`src/rtl/cpu_ctrl_pkg.sv`:
```
// cpu_ctrl_pkg: opcode constants, sequencer states and control-word layout for control_unit
package cpu_ctrl_pkg;
  localparam logic [4:0] OP_LD   = 5'b00000;
  localparam logic [4:0] OP_LDI  = 5'b00001;
  localparam logic [4:0] OP_ST   = 5'b00010;
  localparam logic [4:0] OP_ADD  = 5'b00011;
  localparam logic [4:0] OP_SUB  = 5'b00100;
  localparam logic [4:0] OP_AND  = 5'b00101;
  localparam logic [4:0] OP_OR   = 5'b00110;
  localparam logic [4:0] OP_ROR  = 5'b00111;
  localparam logic [4:0] OP_ROL  = 5'b01000;
  localparam logic [4:0] OP_SHR  = 5'b01001;
  localparam logic [4:0] OP_SHRA = 5'b01010;
  localparam logic [4:0] OP_SHL  = 5'b01011;
  localparam logic [4:0] OP_ADDI = 5'b01100;
  localparam logic [4:0] OP_ANDI = 5'b01101;
  localparam logic [4:0] OP_ORI  = 5'b01110;
  localparam logic [4:0] OP_MUL  = 5'b01111;
  localparam logic [4:0] OP_DIV  = 5'b10000;
  localparam logic [4:0] OP_NEG  = 5'b10001;
  localparam logic [4:0] OP_NOT  = 5'b10010;
  localparam logic [4:0] OP_BR   = 5'b10011;
  localparam logic [4:0] OP_JR   = 5'b10100;
  localparam logic [4:0] OP_JAL  = 5'b10101;
  localparam logic [4:0] OP_IN   = 5'b10110;
  localparam logic [4:0] OP_OUT  = 5'b10111;
  localparam logic [4:0] OP_MFHI = 5'b11000;
  localparam logic [4:0] OP_MFLO = 5'b11001;
  localparam logic [4:0] OP_NOP  = 5'b11010;
  localparam logic [4:0] OP_HALT = 5'b11011;

  typedef enum logic [3:0] {RST, T0, T1, T2, T3, T4, T5, T6, T7, HALT} state_t;

  // Field order matches the port concatenation in control_unit.
  typedef struct packed {
    logic       ir_in;
    logic       pc_in;
    logic       ry_in;
    logic       rz_in;
    logic       mar_in;
    logic       mdr_in;
    logic       hi_in;
    logic       lo_in;
    logic       outport_in;
    logic       hi_out;
    logic       lo_out;
    logic       zhi_out;
    logic       zlo_out;
    logic       pc_out;
    logic       mdr_out;
    logic       inport_out;
    logic       c_out;
    logic       gra;
    logic       grb;
    logic       grc;
    logic       r_in;
    logic       r_out;
    logic       ba_out;
    logic       con_in;
    logic       mem_read;
    logic       mem_write;
    logic       inc_pc;
    logic [4:0] opcode;
    logic       run;
  } ctrl_t;

  // Final execute step of each opcode; nop, halt and undefined opcodes end at T3.
  function automatic state_t last_step(input logic [4:0] op);
    case (op)
      OP_LD, OP_ST:              last_step = T7;
      OP_MUL, OP_DIV, OP_BR:     last_step = T6;
      OP_NEG, OP_NOT, OP_JAL:    last_step = T4;
      default:                   last_step = (op >= OP_LDI && op <= OP_ORI) ? T5 : T3;
    endcase
  endfunction
endpackage

```
`src/rtl/control_unit.sv`:
```
// control_unit: multi-cycle Moore sequencer driving all datapath controls (fetch T0-T2, execute T3-T7)
// Ports: clock/clear (sync active-low reset), ir + con_ff_bit from datapath, stop halts at the
// next instruction boundary; outputs are register enables, bus selects, IR-field strobes,
// memory strobes, IncPC, ALU opcode and run.
module control_unit
  import cpu_ctrl_pkg::*;
#(
  parameter int MEM_LAT    = 1,
  parameter int DATA_WIDTH = 32
) (
  input  logic                  clock,
  input  logic                  clear,
  input  logic [DATA_WIDTH-1:0] ir,
  input  logic                  con_ff_bit,
  input  logic                  stop,
  output logic                  IRin,
  output logic                  PCin,
  output logic                  RYin,
  output logic                  RZin,
  output logic                  MARin,
  output logic                  MDRin,
  output logic                  HIin,
  output logic                  LOin,
  output logic                  Outport_in,
  output logic                  HIout,
  output logic                  LOout,
  output logic                  Zhi_out,
  output logic                  Zlo_out,
  output logic                  PCout,
  output logic                  MDRout,
  output logic                  Inport_out,
  output logic                  Cout,
  output logic                  Gra,
  output logic                  Grb,
  output logic                  Grc,
  output logic                  Rin,
  output logic                  Rout,
  output logic                  BAout,
  output logic                  CONin,
  output logic                  Mem_read,
  output logic                  Mem_write,
  output logic                  IncPC,
  output logic [4:0]            opcode,
  output logic                  run
);
  localparam int CW = $clog2(MEM_LAT + 1);
  state_t state, state_nxt;
  logic [CW-1:0] cnt, cnt_nxt;
  logic [4:0] op;
  logic mem_step, adv, first, last, s3, s4, s5, s6, s7;
  logic ir_unused;
  ctrl_t c;
  assign op = ir[DATA_WIDTH-1 -: 5];
  assign ir_unused = ^ir[DATA_WIDTH-6:0];
  assign first = cnt == CW'(MEM_LAT);
  assign last = cnt == CW'(1);
  assign s3 = state == T3;
  assign s4 = state == T4;
  assign s5 = state == T5;
  assign s6 = state == T6;
  assign s7 = state == T7;
  assign mem_step = state == T1 || (s6 && op == OP_LD) || (s7 && op == OP_ST);
  // Counter sits at MEM_LAT whenever a step is entered; memory steps count it down to 1.
  assign adv = !mem_step || last;
  always_ff @(posedge clock) begin
    if (!clear) begin
      state <= RST;
      cnt <= '0;
    end else begin
      state <= state_nxt;
      cnt <= cnt_nxt;
    end
  end
  always_comb begin
    cnt_nxt = adv ? CW'(MEM_LAT) : cnt - CW'(1);
    state_nxt = state;
    if (state == RST)
      state_nxt = T0;
    else if (state != HALT && adv)
      state_nxt = (s3 && op == OP_HALT) ? HALT
                : (state == last_step(op)) ? (stop ? HALT : T0)
                : state_t'(state + 4'd1);
  end
  always_comb begin
    c = '0;
    c.run = state != RST && state != HALT;
    case (state)
      T0: begin
        c.pc_out = 1'b1;
        c.mar_in = 1'b1;
        c.inc_pc = 1'b1;
        c.rz_in = 1'b1;
      end
      T1: begin
        c.zlo_out = 1'b1;
        c.pc_in = first;
        c.mem_read = 1'b1;
        c.mdr_in = last;
      end
      T2: begin
        c.mdr_out = 1'b1;
        c.ir_in = 1'b1;
      end
      T3, T4, T5, T6, T7: begin
        case (op)
          OP_LD, OP_LDI, OP_ST: begin
            c.grb = s3;
            c.ba_out = s3;
            c.ry_in = s3;
            c.c_out = s4;
            c.rz_in = s4;
            c.opcode = s4 ? OP_ADD : 5'd0;
            c.zlo_out = s5;
            c.mar_in = s5 && op != OP_LDI;
            c.gra = (s5 && op == OP_LDI) || (s6 && op == OP_ST) || (s7 && op == OP_LD);
            c.r_in = (s5 && op == OP_LDI) || (s7 && op == OP_LD);
            c.r_out = s6 && op == OP_ST;
            c.mdr_in = s6 && (op == OP_ST || last);
            c.mem_read = s6 && op == OP_LD;
            c.mdr_out = s7 && op == OP_LD;
            c.mem_write = s7 && op == OP_ST;
          end
          OP_ADD, OP_SUB, OP_AND, OP_OR, OP_ROR, OP_ROL, OP_SHR, OP_SHRA, OP_SHL,
          OP_ADDI, OP_ANDI, OP_ORI: begin
            c.grb = s3;
            c.ry_in = s3;
            c.grc = s4 && op < OP_ADDI;
            c.c_out = s4 && op >= OP_ADDI;
            c.r_out = s3 || (s4 && op < OP_ADDI);
            c.rz_in = s4;
            c.opcode = s4 ? op : 5'd0;
            c.zlo_out = s5;
            c.gra = s5;
            c.r_in = s5;
          end
          OP_NEG, OP_NOT: begin
            c.grb = s3;
            c.r_out = s3;
            c.rz_in = s3;
            c.opcode = s3 ? op : 5'd0;
            c.zlo_out = s4;
            c.gra = s4;
            c.r_in = s4;
          end
          OP_MUL, OP_DIV: begin
            c.gra = s3;
            c.ry_in = s3;
            c.grb = s4;
            c.rz_in = s4;
            c.r_out = s3 || s4;
            c.opcode = s4 ? op : 5'd0;
            c.zlo_out = s5;
            c.lo_in = s5;
            c.zhi_out = s6;
            c.hi_in = s6;
          end
          OP_BR: begin
            c.gra = s3;
            c.r_out = s3;
            c.con_in = s3;
            c.pc_out = s4;
            c.ry_in = s4;
            c.c_out = s5;
            c.rz_in = s5;
            c.opcode = s5 ? OP_ADD : 5'd0;
            c.zlo_out = s6 && con_ff_bit;
            c.pc_in = s6 && con_ff_bit;
          end
          OP_JR: begin
            c.gra = s3;
            c.r_out = s3;
            c.pc_in = s3;
          end
          OP_JAL: begin
            c.pc_out = s3;
            c.grb = s3;
            c.r_in = s3;
            c.gra = s4;
            c.r_out = s4;
            c.pc_in = s4;
          end
          OP_IN: begin
            c.inport_out = s3;
            c.gra = s3;
            c.r_in = s3;
          end
          OP_OUT: begin
            c.gra = s3;
            c.r_out = s3;
            c.outport_in = s3;
          end
          OP_MFHI, OP_MFLO: begin
            c.hi_out = s3 && op == OP_MFHI;
            c.lo_out = s3 && op == OP_MFLO;
            c.gra = s3;
            c.r_in = s3;
          end
          default: ;
        endcase
      end
      default: ;
    endcase
  end
  assign {IRin, PCin, RYin, RZin, MARin, MDRin, HIin, LOin, Outport_in, HIout, LOout, Zhi_out,
          Zlo_out, PCout, MDRout, Inport_out, Cout, Gra, Grb, Grc, Rin, Rout, BAout, CONin,
          Mem_read, Mem_write, IncPC, opcode, run} = c;
endmodule
```
`config.mk`:
```
export PLATFORM = ihp-sg13g2
export DESIGN_NAME = control_unit
export DESIGN_NICKNAME = d
export VERILOG_FILES = /design/src/rtl/cpu_ctrl_pkg.sv /design/src/rtl/control_unit.sv
export SDC_FILE = /design/constraint.sdc
export NUM_CORES = 1
export LEC_CHECK = 0
export BUFFER_PORTS_ARGS = -buffer_cell sg13g2_buf_2
export CAP_MARGIN = 30
export CORE_MARGIN = 17
export CORE_UTILIZATION = 43
export DETAILED_ROUTE_END_ITERATION = 16
export GPL_TIMING_DRIVEN = 0
export PLACE_DENSITY = 0.76
export SLEW_MARGIN = 25
export SYNTH_ARGS = -nofsm -noshare
export SYNTH_HDL_FRONTEND = slang
export SYNTH_SLANG_ARGS = --single-unit
```
`constraint.sdc`:
```
create_clock -name clock -period 1.45 [get_ports clock]
set_input_delay 0.29 -clock clock [delete_from_list [all_inputs] [get_ports clock]]
set_output_delay 0.29 -clock clock [all_outputs]
set_load 0.02 [all_outputs]
```
* Word-level counts from Yosys, hierarchy flattened
Cells that the tools add are included. Widths: inputs -> output; s select.
Cells by class: reduce and logical (&&, ||, !) cells 46, $add $sub $neg 2, $lt $le $gt $ge 4, bitwise logic cells 1, equal/unequal tests 37, mux-type cells 50
Operators by type and width (number):
- $eq 5x5->1 const B | 11
- $eq 5x4->1 const B | 8
- $eq 5x3->1 const B | 4
- $mux 4 | 5
- $pmux 5 s4 | 1
- $pmux 1 s2 | 9
- $reduce_or 18->1 | 1
- $reduce_or 17->1 | 1
- $eq 4x3->1 const B | 4
- $logic_and 1x1->1 | 16
- $mux 5 | 3
- $mux 1 | 14
- $mux 2 | 7
- $reduce_or 14->1 | 1
- $pmux 1 s3 | 4
- $pmux 4 s3 | 1
- $reduce_or 12->1 | 1
- $eq 5x2->1 const B | 2
- $reduce_or 2->1 | 5
- $reduce_or 5->1 | 2
- $logic_or 1x1->1 | 9
- $mux 9 | 1
- $reduce_or 3->1 | 3
- $eq 4x2->1 const B | 2
- 24 further kinds | 25
Storage, ports and cells: output and inout bits 33, register bits after elaboration 5, input bits 36

* Longest topological paths before layout
Gate-level depths: netlist of run 1.
depth after elaboration 14, depth in mapped cells 8

* Worst setup path after synthesis of run 1
OpenSTA, ideal clock, no wires.
path type input port to output port, from in ir[30], to out Zhi_out, cell stages on the path 7, path buffers 3, data required time 1160 ps, setup slack -3 ps, arrival 1163 ps, cells stage by stage buf_8 buf_1 nand2_1 nor2_1 a22oi_1 nor2b_1 buf_1
On the way: word-level cells in the longest chain between the ends 4, elaborated cells on any way between the ends 5, those cells by class 2 x eq/ne; 2 x mux; 1 x reduce/logical
RTL lines:
- start, declared | line control_unit.sv:13 | input logic [DATA_WIDTH-1:0] ir,
- $eq 5x4->1 / $eq 5x5->1 (equally long branches) | line control_unit.sv:105 | case (op)
- $reduce_or 2->1 (*)
- $mux 1 (*) | line control_unit.sv:105
- $mux 6 (*) | line control_unit.sv:87 | case (state)
- end, declared | line control_unit.sv:27 | output logic Zhi_out,
Every way passes the cells marked *; elsewhere a longest branch is shown, timed or not.

* Worst setup path after layout of run 1
from reg state[3], to out Rin
On the way: word-level cells in the longest chain between the ends 5, elaborated cells on any way between the ends 11, those cells by class 5 x eq/ne; 2 x mux; 4 x reduce/logical
RTL lines:
- start, declared | line control_unit.sv:47 | state_t state, state_nxt;
- start signal, assigned | line control_unit.sv:70 | state <= state_nxt;
- $eq 4x3->1 / $eq 4x4->1 (equally long branches) | line control_unit.sv:59, control_unit.sv:87, control_unit.sv:61
- $logic_and 1x1->1 | line control_unit.sv:116 | c.r_in = (s5 && op == OP_LDI) || (s7 && op == OP_LD);
- $logic_or 1x1->1 | line control_unit.sv:116
- $pmux 1 s4 | line control_unit.sv:105
- $mux 9 (*) | line control_unit.sv:87
- end, declared | line control_unit.sv:36 | output logic Rin,
Marked as above.

==> metrics.md, run 1 <==
| Metric | Value |
|---|---|
| Status | `finished, violations left` |
| Failing checks | `negative setup slack` |
| Metal3 wire length | `4281 microns` |
| Period Utilization, post-route | `109.6%` |
| Tapcells | `0` |
| Die area | `just over 10000 sq um` |
| Die Y | `101.8 microns` |
| Unrepaired setup endpoints after global routing | `yes` |
| Initial antenna violation count | `0` |
| Routed WL | `10660 microns` |
| Total power | `between 800 and 900 uW` |
| Share of cells above drive strength 1 | `40.94%` |
| Nets@finish | `roughly 360` |
| DRT Pass-1 Iters | `5` |
| Mapped cell area | `1974 sq um` |
| Hold Crit Class | `in -> reg` |
| I/O pin total | `69` |
| FF/Latch Area | `252.2 sq um` |
| First-pass GRT wire length | `13080 microns` |
| Final core utilization | `89.96%` |
| Pwr dens | `217.1 nW/um^2` |
| Ys Warns | `1` |
| Final setup fails | `22` |
| Clk root buf | `buf_2` |
| Tightest Pin Transition | `289.1 ps` |
| Metal2 WL | `4143 microns` |
| Cell accounting for the most synthesized area | `dfrbpq_1` |
| Global placement routability congestion | `0.5169` |
| Worst-skew pair later-pin latency | `150 ps` |
| Diode count | `0` |
| Post-layout minimum cycle time | `1589 ps` |
| Worst EP required | `1160 ps` |
| Final Skew | `approximately 6.3 ps` |
| CTS tree | `done` |
| Drt drc | `0` |
| Clock-pin slew on the worst setup and hold paths | `50 ps` |
| Core area | `4318 sq um` |
| # port buffers | `40` |
| Unique masters post-synth | `30` |
| Vias | `2295` |
| Pins over their fanout limit | `0` |
| Wire per inst | `between 30 and 40 microns` |
| Peak fanout along the critical path | `5` |
| Critical Path Sink Type | `primary output` |
| Kind of critical path | `reg -> out` |
| Worst setup SP type | `flip-flop` |
| #FFs+latches synth | `5` |
| Antenna violation net count after detailed routing | `0` |
| Sequential element share of the synthesized area | `12.41%` |
| Min Hold Slack | `between 200 and 300 ps` |
| Highest metal used | `Metal5` |
| Gr usage total | `11.11%` |
| Slowest cell on the critical path | `dfrbpq_2` |
| Row Count | `17` |
| R2R Setup Slk | `-30 ps` |
| # clock sinks | `5` |
| GRT Residual Overflow | `0` |
| Vias per cell | `7.172` |
| Maximum clock path buffer count | `2` |
| Critical path's largest stage delay | `200 ps` |
| Fillers | `between 100 and 150` |
| Largest net degree at the start of global routing | `9` |
| Die X-Extent | `101.8 microns` |
| Synth top area cells | `dfrbpq_1 12%, nor2_1 8.8%, nand3_1 8.7%` |
| Area Growth Syn to Fin | `96.78%` |
| CP Cell Sequence | `buf_8 -> buf_16 -> nor3_2 -> buf_8 -> nand3_1 -> buf_2 -> nor2_2 -> nor3_2 -> o21ai_1 -> buf_2` |
| Number of CTS-inserted buffers | `3` |
| Synth top area share | `12.41%` |
| Leakage | `0.08489 uW` |
| Initial DRC count | `332` |
| Vias in the first global route | `1924` |
| H-tree depth | `1` |
| Relative slew margins | `88.47%` |
| Final worst setup slack | `-139.2 ps` |
| Mapped Avg Cell Area | `10.18 sq um` |
| Initial core utilization | `45.71%` |
| Metal4 wire len | `around 2100 microns` |
| Maxcap violations | `0` |
| Max Clk Rate | `629.2 MHz` |
| WP data arrival | `1300 ps` |
| Area of the multi-input gates | `1711 sq um` |
| Slew Limit Fails | `0` |
| Peak supply drop | `4.484 mV` |
| Final hold viol count | `0` |
| HPWL Detailed | `4695 microns` |
| Cell count after synthesis | `194` |
==> stage by stage <==
stage / setup slack, ps / setup TNS [ps] / instance area (sq um) / cells
6_report: -139.2 / -1596 / 3885 / 320
5_1_grt: -186.1 / -2633 / 3885 / 320
4_1_cts: -39.34 / -186.5 / 3235 / 290
3_5_place_dp: -431.1 / -6686 / 2449 / 249
3_3_place_gp: -313.9 / -3481 / 2370 / 238
2_1_floorplan: 26.97 / 0 / 2007 / 198
==> critical path, delay by kind of cell (launching register included) <==
kind	cells	cell delay, ps
buffers and inverters	5	520
AND/OR/NAND/NOR	4	370
flip-flops	1	200
AO/OA/AOI/OAI	1	50
==> timing repair <==
item / in CTS / in global routing
pin swaps: 27 / 39
resized for setup: 72 / 62
hold buffers: 0 / 0
setup buffers: 39 / 31
endpoints found under the setup margin: 31 / 32
==> state kept, by name, indices dropped and copies added (netlist names) <==
name	count
state	4
cnt	1
==> metal layers <==
metal | vias up | GRT usage, %
Metal5 | - | 0
Metal3 | 316 | 14.90
Metal1 | 918 | -
Metal4 | 25 | 3.396
Metal2 | 1036 | 28.63
==> cell usage after synthesis, drive strengths merged <==
cell type,number
nor4,3
nand2,20
a21o,10
dfrbpq,5
nor2,25
nand3b,2
mux2,2
or4,1
nand4,2
nor3,8
o21ai,17
a221oi,3
tiehi,1
or2,4
a21oi,10
and4,1
and2,6
nand3,19
and3,1
nor2b,10
inv,10
a22oi,7
nand2b,12
buf,14
xor2,1
==> report_power, final <==
group          switching (uW)  total, uW  internal [uW]
clock                    41.4       84.2           42.8
combinational             280        539            259
sequential               12.2        220            208
total                     334        843            509
==> layout by cell type (no fill, tap or decap), types with 2 or more instances in the layout <==
cell       n
mux2_1     2
o21ai_1   17
or2_1      3
a22oi_1    7
nand2_2    7
nand3_1   19
nor3_2     3
nand2b_1   7
inv_1     10
a21o_1    10
buf_2     49
dfrbpq_2   4
a221oi_1   3
buf_1     50
a21oi_1    8
buf_4      2
nor2_2    19
nand3b_1   2
nor4_2     2
nand2b_2   5
and2_1     6
buf_8     26
buf_16     8
nor2_1     6
a21oi_2    2
nor3_1     5
nor2b_1    8
tiehi      5
nand2_1   13
nor2b_2    2
nand4_1    2
==> final cells by class <==
class                           instances  area share, %
Tie cell                                5         0.9341
Clock inverter                          1         0.1401
Multi-Input combinational cell        164          44.04
Clock buffer                            3         0.7006
Buffer                                 12          7.426
Sequential cell                         5          6.492
Inverter                               10          1.728
Timing Repair Buffer                  120          38.53
==> path summary, 6_finish.rpt <==
kind                                       startpoint               endpoint  cells after the start
worst max register to register  state[3]$_SDFFE_PP0P_  state[3]$_SDFFE_PP0P_                      9
worst max-delay path            state[3]$_SDFFE_PP0P_                    Rin                     10
worst min register to register  state[1]$_SDFFE_PP0P_  state[3]$_SDFFE_PP0P_                      2
worst min-delay path                            clear         cnt$_SDFF_PN0_                      1
==> kinds of logic (layout without fill, tap and decap cells) <==
family                 after synthesis  in the layout  share of synthesized area [%]
AO/OA/AOI/OAI                       47             47                          24.90
flip-flops                           5              5                          12.41
AND/OR/NAND/NOR                    114            114                          50.37
multiplexers                         2              2                          1.838
buffers and inverters               24            146                          9.376
XOR/XNOR                             1              1                         0.7354
other                                1              5                         0.3677
No activity file was read; power rests on OpenSTA's default activity.
==> run 2, diff against run 1 <==
Settings changed: RECOVER_POWER set to 100.
==> run 2 against run 1 <==
Compared with the run above: the flow still finishes with violations (negative setup slack); sequential share of layout area hardly changed; register-to-register slack hardly changed; non-clock buffer count stayed put; worst hold slack better by 31 ps; routed wire length down 0.23%; global-route usage is the same; first-iteration DRC count is 5.1% lower; critical path depth rose by 3; flip-flop and latch count stayed put; combinational power is 1% lower; largest power group unchanged.
==> metrics.md, run 2 (synthesis results as in run 1) <==
| Metric | Value |
|---|---|
| WP data arrival | `1290 ps (about the same)` |
| Worst-skew pair later-pin latency | `150 ps (about the same)` |
| Unrepaired setup endpoints after global routing | `yes` |
| GRT Residual Overflow | `0 (unchanged)` |
| Final setup fails | `23 (+4.5%)` |
| HPWL Detailed | `4695 microns (unchanged)` |
| Final worst setup slack | `-132.5 ps (+6.713 ps)` |
| Setup TNS | `-1560 ps (+35.41 ps)` |
| CP most frequent cell | `buf_16` |
| Wire per inst | `33.23 microns (-0.23%)` |
| WP buf/inv | `8 (+3)` |
| Failing checks | `negative setup slack` |
| Critical Path Sink Type | `primary output` |
| Commonest non-fill, non-tap cell in the layout | `buf_1` |
| Critical path's largest stage delay | `120 ps (-80 ps)` |
| CTS tree | `done` |
| Relative slew margins | `88.54% (about the same)` |
| Drt drc | `0 (unchanged)` |
| Largest registers | `state x4, cnt x1` |
| Vias per cell | `7.259 (+1.2%)` |
| Antenna violation net count after detailed routing | `0 (unchanged)` |
| Clk root buf | `buf_2` |
| Vias in the first global route | `1924 (unchanged)` |
| Die X-Extent | `101.8 microns (unchanged)` |
| Period Utilization, post-route | `109.1% (-0.46 points)` |
| I/O pin total | `69 (unchanged)` |
| # clock sinks | `5 (unchanged)` |
| Maximum clock path buffer count | `2 (unchanged)` |
| Peak fanout along the critical path | `7 (+2)` |
| Tightest Pin Transition | `287.4 ps (-1.692 ps)` |
| Initial antenna violation count | `0 (unchanged)` |
| Hold Crit Class | `in -> reg` |
| Initial core utilization | `45.71% (unchanged)` |
| Number of CTS-inserted buffers | `3 (unchanged)` |
| Tapcells | `0 (unchanged)` |
| Kind of critical path | `in -> out` |
| Leakage | `0.08511 uW (+0.26%)` |
| Core area | `4318 sq um (unchanged)` |
| Most flops, register | `state` |
| Share of cells above drive strength 1 | `38.75% (-2.2 points)` |
| Gr usage total | `11.11% (unchanged)` |
| CP Cell Sequence | `buf_16 -> buf_16 -> buf_16 -> inv_8 -> buf_16 -> buf_1 -> nor2_2 -> nand3_1 -> buf_2 -> nor2_2 -> nor3_2 -> o21ai_1 -> buf_2` |
| Status | `finished, violations left` |
| Global placement routability congestion | `0.5169 (unchanged)` |
| Routed WL | `10630 microns (-0.23%)` |
| Diode count | `0 (unchanged)` |
| Die area | `10350 sq um (unchanged)` |
| Post-layout minimum cycle time | `1583 ps (-6.713 ps)` |
| Hold-fix buffers at CTS | `0 (unchanged)` |
| Slew Limit Fails | `0 (unchanged)` |
| Final hold viol count | `0 (unchanged)` |
| Max Clk Rate | `631.9 MHz (+0.42%)` |
| Peak supply drop | `4.475 mV (-0.21%)` |
| Initial DRC count | `315 (-5.1%)` |
| Final core utilization | `89.66% (-0.29 points)` |
| # port buffers | `40 (unchanged)` |
| Worst EP required | `1160 ps (about the same)` |
| CP delay by family, top | `buffers and inverters` |
| Commonest non-fill, non-tap cells in the layout | `57 x buf_1, 42 x buf_2, 26 x buf_8` |
| Area Growth Syn to Fin | `96.14%` |
| Worst setup SP type | `input pin` |
| Maxcap violations | `0 (unchanged)` |
| Row Count | `17 (unchanged)` |
| Vias | `2323 (+1.2%)` |
| Nets@finish | `357 (unchanged)` |
| Total power | `838.2 uW (-0.60%)` |
| Slowest cell on the critical path | `nand3_1` |
| DRT Pass-1 Iters | `5 (unchanged)` |
| Pins over their fanout limit | `0 (unchanged)` |
| Pwr dens | `216.5 nW/um^2 (-0.27%)` |
| H-tree depth | `1 (unchanged)` |
| Largest net degree at the start of global routing | `9 (unchanged)` |
| Clock-pin slew on the worst setup and hold paths | `50 ps (about the same)` |
| Die Y | `101.8 microns (unchanged)` |
| First-pass GRT wire length | `13080 microns (unchanged)` |
| Final Skew | `9.175 ps (+2.921 ps)` |
| Max FFs per register | `4 (unchanged)` |
==> run 2: power breakdown <==
group	total [uW]	internal (uW)	switching, uW
Clock	86.1	42.8	43.2
Sequential	220	208	12.3
Combinational	532	254	278
==> run 2: path summary, 6_finish.rpt <==
check / from / endpoint / slack, ps / depth (start not counted)
setup reg to reg: state[3]$_SDFFE_PP0P_ / state[3]$_SDFFE_PP0P_ / -20 / 9
setup / recovery: ir[31] / Rin / -130 / 13
hold / removal: clear / cnt$_SDFF_PN0_ / 310 / 1
hold reg to reg: state[1]$_SDFFE_PP0P_ / state[3]$_SDFFE_PP0P_ / 400 / 2
==> run 2: area by class of cell <==
class | instances | area (sq um)
Tie cell | 5 | 36.29
Clock inverter | 1 | 5.443
Clock buffer | 3 | 27.22
Buffer | 12 | 288.5
Multi-Input combinational cell | 164 | 1711
Inverter | 10 | 67.13
Timing Repair Buffer | 120 | 1484
Sequential cell | 5 | 252.2
Fill cell | 109 | 446.3
==> run 2: what timing repair did <==
action	CTS	global route
setup buffers	39	31
pin swaps	27	39
setup endpoints to repair	31	32
gates resized for setup	72	62
==> run 2: metrics by stage <==
step / area [sq um] / cells / worst slack (ps) / hold slack [ps]
floorplan: 2007 / 198 / 26.97 / 322.2
global placement: 2370 / 238 / -313.9 / 419.8
detailed placement: 2449 / 249 / -431.1 / 420.9
CTS: 3235 / 290 / -39.34 / 275.1
global route: 3872 / 320 / -186.1 / 311.8
finish: 3872 / 320 / -132.5 / 310.7
==> run 2: metal layers <==
layer | track usage, % | wire [microns] | vias up
Metal4 | 3.396 | 2176 | 44
Metal1 | - | - | 920
Metal5 | 0 | 175 | -
Metal3 | 14.90 | 4188 | 325
Metal2 | 28.63 | 4092 | 1034
==> run 2: worst reg2reg max path, stage by stage (launching register included) <==
cell      delay [ps]
dfrbpq_2         200
buf_8             80
buf_16            70
buf_1            120
nand2b_1         110
mux2_1           120
nand3b_1         120
a221oi_1         180
mux2_1           210
a221oi_1         120
==> run 3, diff against run 2 <==
Settings changed: PLACE_DENSITY 0.76 to 0.78.
==> run 3 against run 2 <==
Compared with the run above: the run still ends with negative setup slack unresolved; final cell count is 4.1% higher; clock power is 1% higher; sequential power hardly changed; global-route usage is 0.22 points higher; worst setup slack worse by 69 ps; routed wire length is 5.5% higher; combinational power is 3% higher; non-clock buffer count is 13 higher; highest routed layer unchanged.
==> metrics.md, run 3 (synthesis results as in run 1) <==
| Metric | Value |
|---|---|
| Most flops, register | `state` |
| Largest registers | `state x4, cnt x1` |
| Period Utilization, post-route | `113.9% (+4.8 points)` |
| CP Cell Sequence | `buf_8 -> buf_1 -> nand3_1 -> buf_1 -> buf_1 -> nor4_2 -> nor3_2 -> nand3_1 -> buf_2` |
| Worst EP required | `1160 ps (about the same)` |
| FF-to-FF Start | `state[3]$_SDFFE_PP0P_` |
| Nets@finish | `370 (+3.6%)` |
| Hold Crit Class | `in -> reg` |
| Metal4 wire len | `2094 microns (-3.8%)` |
| Pins over their fanout limit | `0 (unchanged)` |
| HPWL Detailed | `4703 microns (+0.18%)` |
| Fillers | `105 (-3.7%)` |
| Initial core utilization | `45.71% (unchanged)` |
| Hold path cells | `1 (unchanged)` |
| Critical Path Sink Type | `primary output` |
| Initial antenna violation count | `0 (unchanged)` |
| CP most frequent cell | `buf_1` |
| Hold-fix buffers at CTS | `0 (unchanged)` |
| Global placement routability congestion | `0.5270 (+2.0%)` |
| Die area | `10350 sq um (unchanged)` |
| Tightest Pin Transition | `317.9 ps (+30.42 ps)` |
| CP delay by family, top | `simple AND/OR/NAND/NOR gates` |
| Relative slew margins | `87.32% (-1.2 points)` |
| Antenna violation net count after detailed routing | `0 (unchanged)` |
| FF/Latch Area | `252.2 sq um (unchanged)` |
| # clock sinks | `5 (unchanged)` |
| Diode count | `0 (unchanged)` |
| Largest net degree at the start of global routing | `9 (unchanged)` |
| Clock-pin slew on the worst setup and hold paths | `40 ps (about the same)` |
| Row Count | `17 (unchanged)` |
| Metal2 WL | `4545 microns (+11%)` |
| First-pass GRT wire length | `13340 microns (+2.0%)` |
| Unrepaired setup endpoints after global routing | `yes` |
| Peak supply drop | `4.531 mV (+1.3%)` |
| Area of the multi-input gates | `1691 sq um (-1.2%)` |
| Final Skew | `7.299 ps (-1.877 ps)` |
| Initial DRC count | `344 (+9.2%)` |
| Die Y | `101.8 microns (unchanged)` |
| Critical path's largest stage delay | `200 ps (+80 ps)` |
| Final setup fails | `25 (+8.7%)` |
| Hold Crit Endpoint | `cnt$_SDFF_PN0_` |
| Leakage | `0.08427 uW (-1.0%)` |
| Failing checks | `negative setup slack` |
| Worst setup SP type | `flip-flop` |
| Kind of critical path | `reg -> out` |
| H-tree depth | `1 (unchanged)` |
| Place WS | `-428.0 ps (+3.134 ps)` |
| Vias per cell | `7.288 (+0.40%)` |
| DRT Pass-1 Iters | `4 (-1)` |
| Commonest non-fill, non-tap cells in the layout | `78 x buf_1, 41 x buf_2, 19 x nand3_1` |
| Tapcells | `0 (unchanged)` |
| Final core utilization | `89.24% (-0.42 points)` |
| Core area | `4318 sq um (unchanged)` |
| WP buf/inv | `5 (-3)` |
| R2r endpoint | `state[3]$_SDFFE_PP0P_` |
| Vias | `2427 (+4.5%)` |
| Vias in the first global route | `1960 (+1.9%)` |
| Clk root buf | `buf_2` |
| Max FFs per register | `4 (unchanged)` |
| R2r worst-path depth | `9 (unchanged)` |
| Number of CTS-inserted buffers | `3 (unchanged)` |
| Drt drc | `0 (unchanged)` |
| Wire per inst | `33.69 microns (+1.4%)` |
| Gr usage total | `11.33% (+0.22 points)` |
| # port buffers | `40 (unchanged)` |
| Slew Limit Fails | `0 (unchanged)` |
| I/O pin total | `69 (unchanged)` |
| Maxcap violations | `0 (unchanged)` |
| Pwr dens | `220.7 nW/um^2 (+1.9%)` |
| WP data arrival | `1360 ps (+70 ps)` |
| Setup TNS | `-2379 ps (-818.2 ps)` |
| Share of cells above drive strength 1 | `33.93% (-4.8 points)` |
| Area Growth Syn to Fin | `95.22%` |
| R2R Setup Slk | `-150 ps (-130 ps)` |
| Commonest non-fill, non-tap cell in the layout | `buf_1` |
| Slowest cell on the critical path | `dfrbpq_2` |
| HP Start | `clear` |
| Die X-Extent | `101.8 microns (unchanged)` |
| Final hold viol count | `0 (unchanged)` |
| Maximum clock path buffer count | `2 (unchanged)` |
| Post-layout minimum cycle time | `1652 ps (+69.50 ps)` |
| Worst-skew pair later-pin latency | `160 ps (about the same)` |
| Peak fanout along the critical path | `5 (-2)` |
| Final worst setup slack | `-202.0 ps (-69.50 ps)` |
| Status | `finished, violations left` |
| Metal3 wire length | `4383 microns (+4.7%)` |
| Max Clk Rate | `605.3 MHz (-4.2%)` |
| GRT Residual Overflow | `0 (unchanged)` |
| CTS tree | `done` |
| Routed WL | `11220 microns (+5.5%)` |
==> run 3: cell types whose count changed in the layout (fill, tap and decap cells not counted), sizes merged <==
| cell | delta |
|---|---|
| buf | +13 |
==> run 3: power by group <==
part	total, uW	internal, uW	switching (uW)
logic	546	254	292
registers	217	207	9.50
clock network	87.1	42.8	44.3
==> run 3: worst max-delay path by stage <==
stage | to | cells past startpoint | startpoint | slack, ps
2_1_floorplan | state[3]$_SDFFE_PP0P_ | 7 | ir[30] | 30
3_3_place_gp | opcode[1] | 8 | ir[28] | -330
3_5_place_dp | Rin | 12 | ir[31] | -430
4_1_cts | opcode[1] | 11 | ir[31] | -60
5_1_grt | Rin | 9 | state[2]$_SDFFE_PP0P_ | -250
6_report | Gra | 9 | state[2]$_SDFFE_PP0P_ | -200
==> run 3: area by class of cell <==
class                           instances  share of cell area (%)
Buffer                                 11                   6.309
Tie cell                                5                  0.9416
Clock buffer                            3                  0.7062
Sequential cell                         5                   6.544
Clock inverter                          1                  0.1412
Multi-Input combinational cell        164                   43.88
Inverter                               10                   1.789
Timing Repair Buffer                  134                   39.69
==> run 3: through the flow <==
step	hold slack [ps]	cells	power (uW)	instance area, sq um
6_report	310.3	333	850.4	3854
4_1_cts	271.4	299	707.0	3326
3_5_place_dp	393.1	249	518.6	2449
3_3_place_gp	415.8	238	506.7	2370
2_1_floorplan	322.2	198	415.3	2007
5_1_grt	299.1	333	879.7	3854
==> run 3: metal layers <==
| layer | GRT usage [%] | part of all wire, % |
|---|---|---|
| Metal4 | 1.887 | 19 |
| Metal3 | 16.27 | 39 |
| Metal2 | 29.06 | 41 |
| Metal5 | 0.1742 | 1.7 |
==> run 3: what timing repair did <==
item                                    in CTS  in global routing
endpoints found under the setup margin      32                 33
pin swaps                                   27                 33
gates resized for setup                     76                 45
endpoints found under the hold margin        0                  0
setup buffers                               49                 43
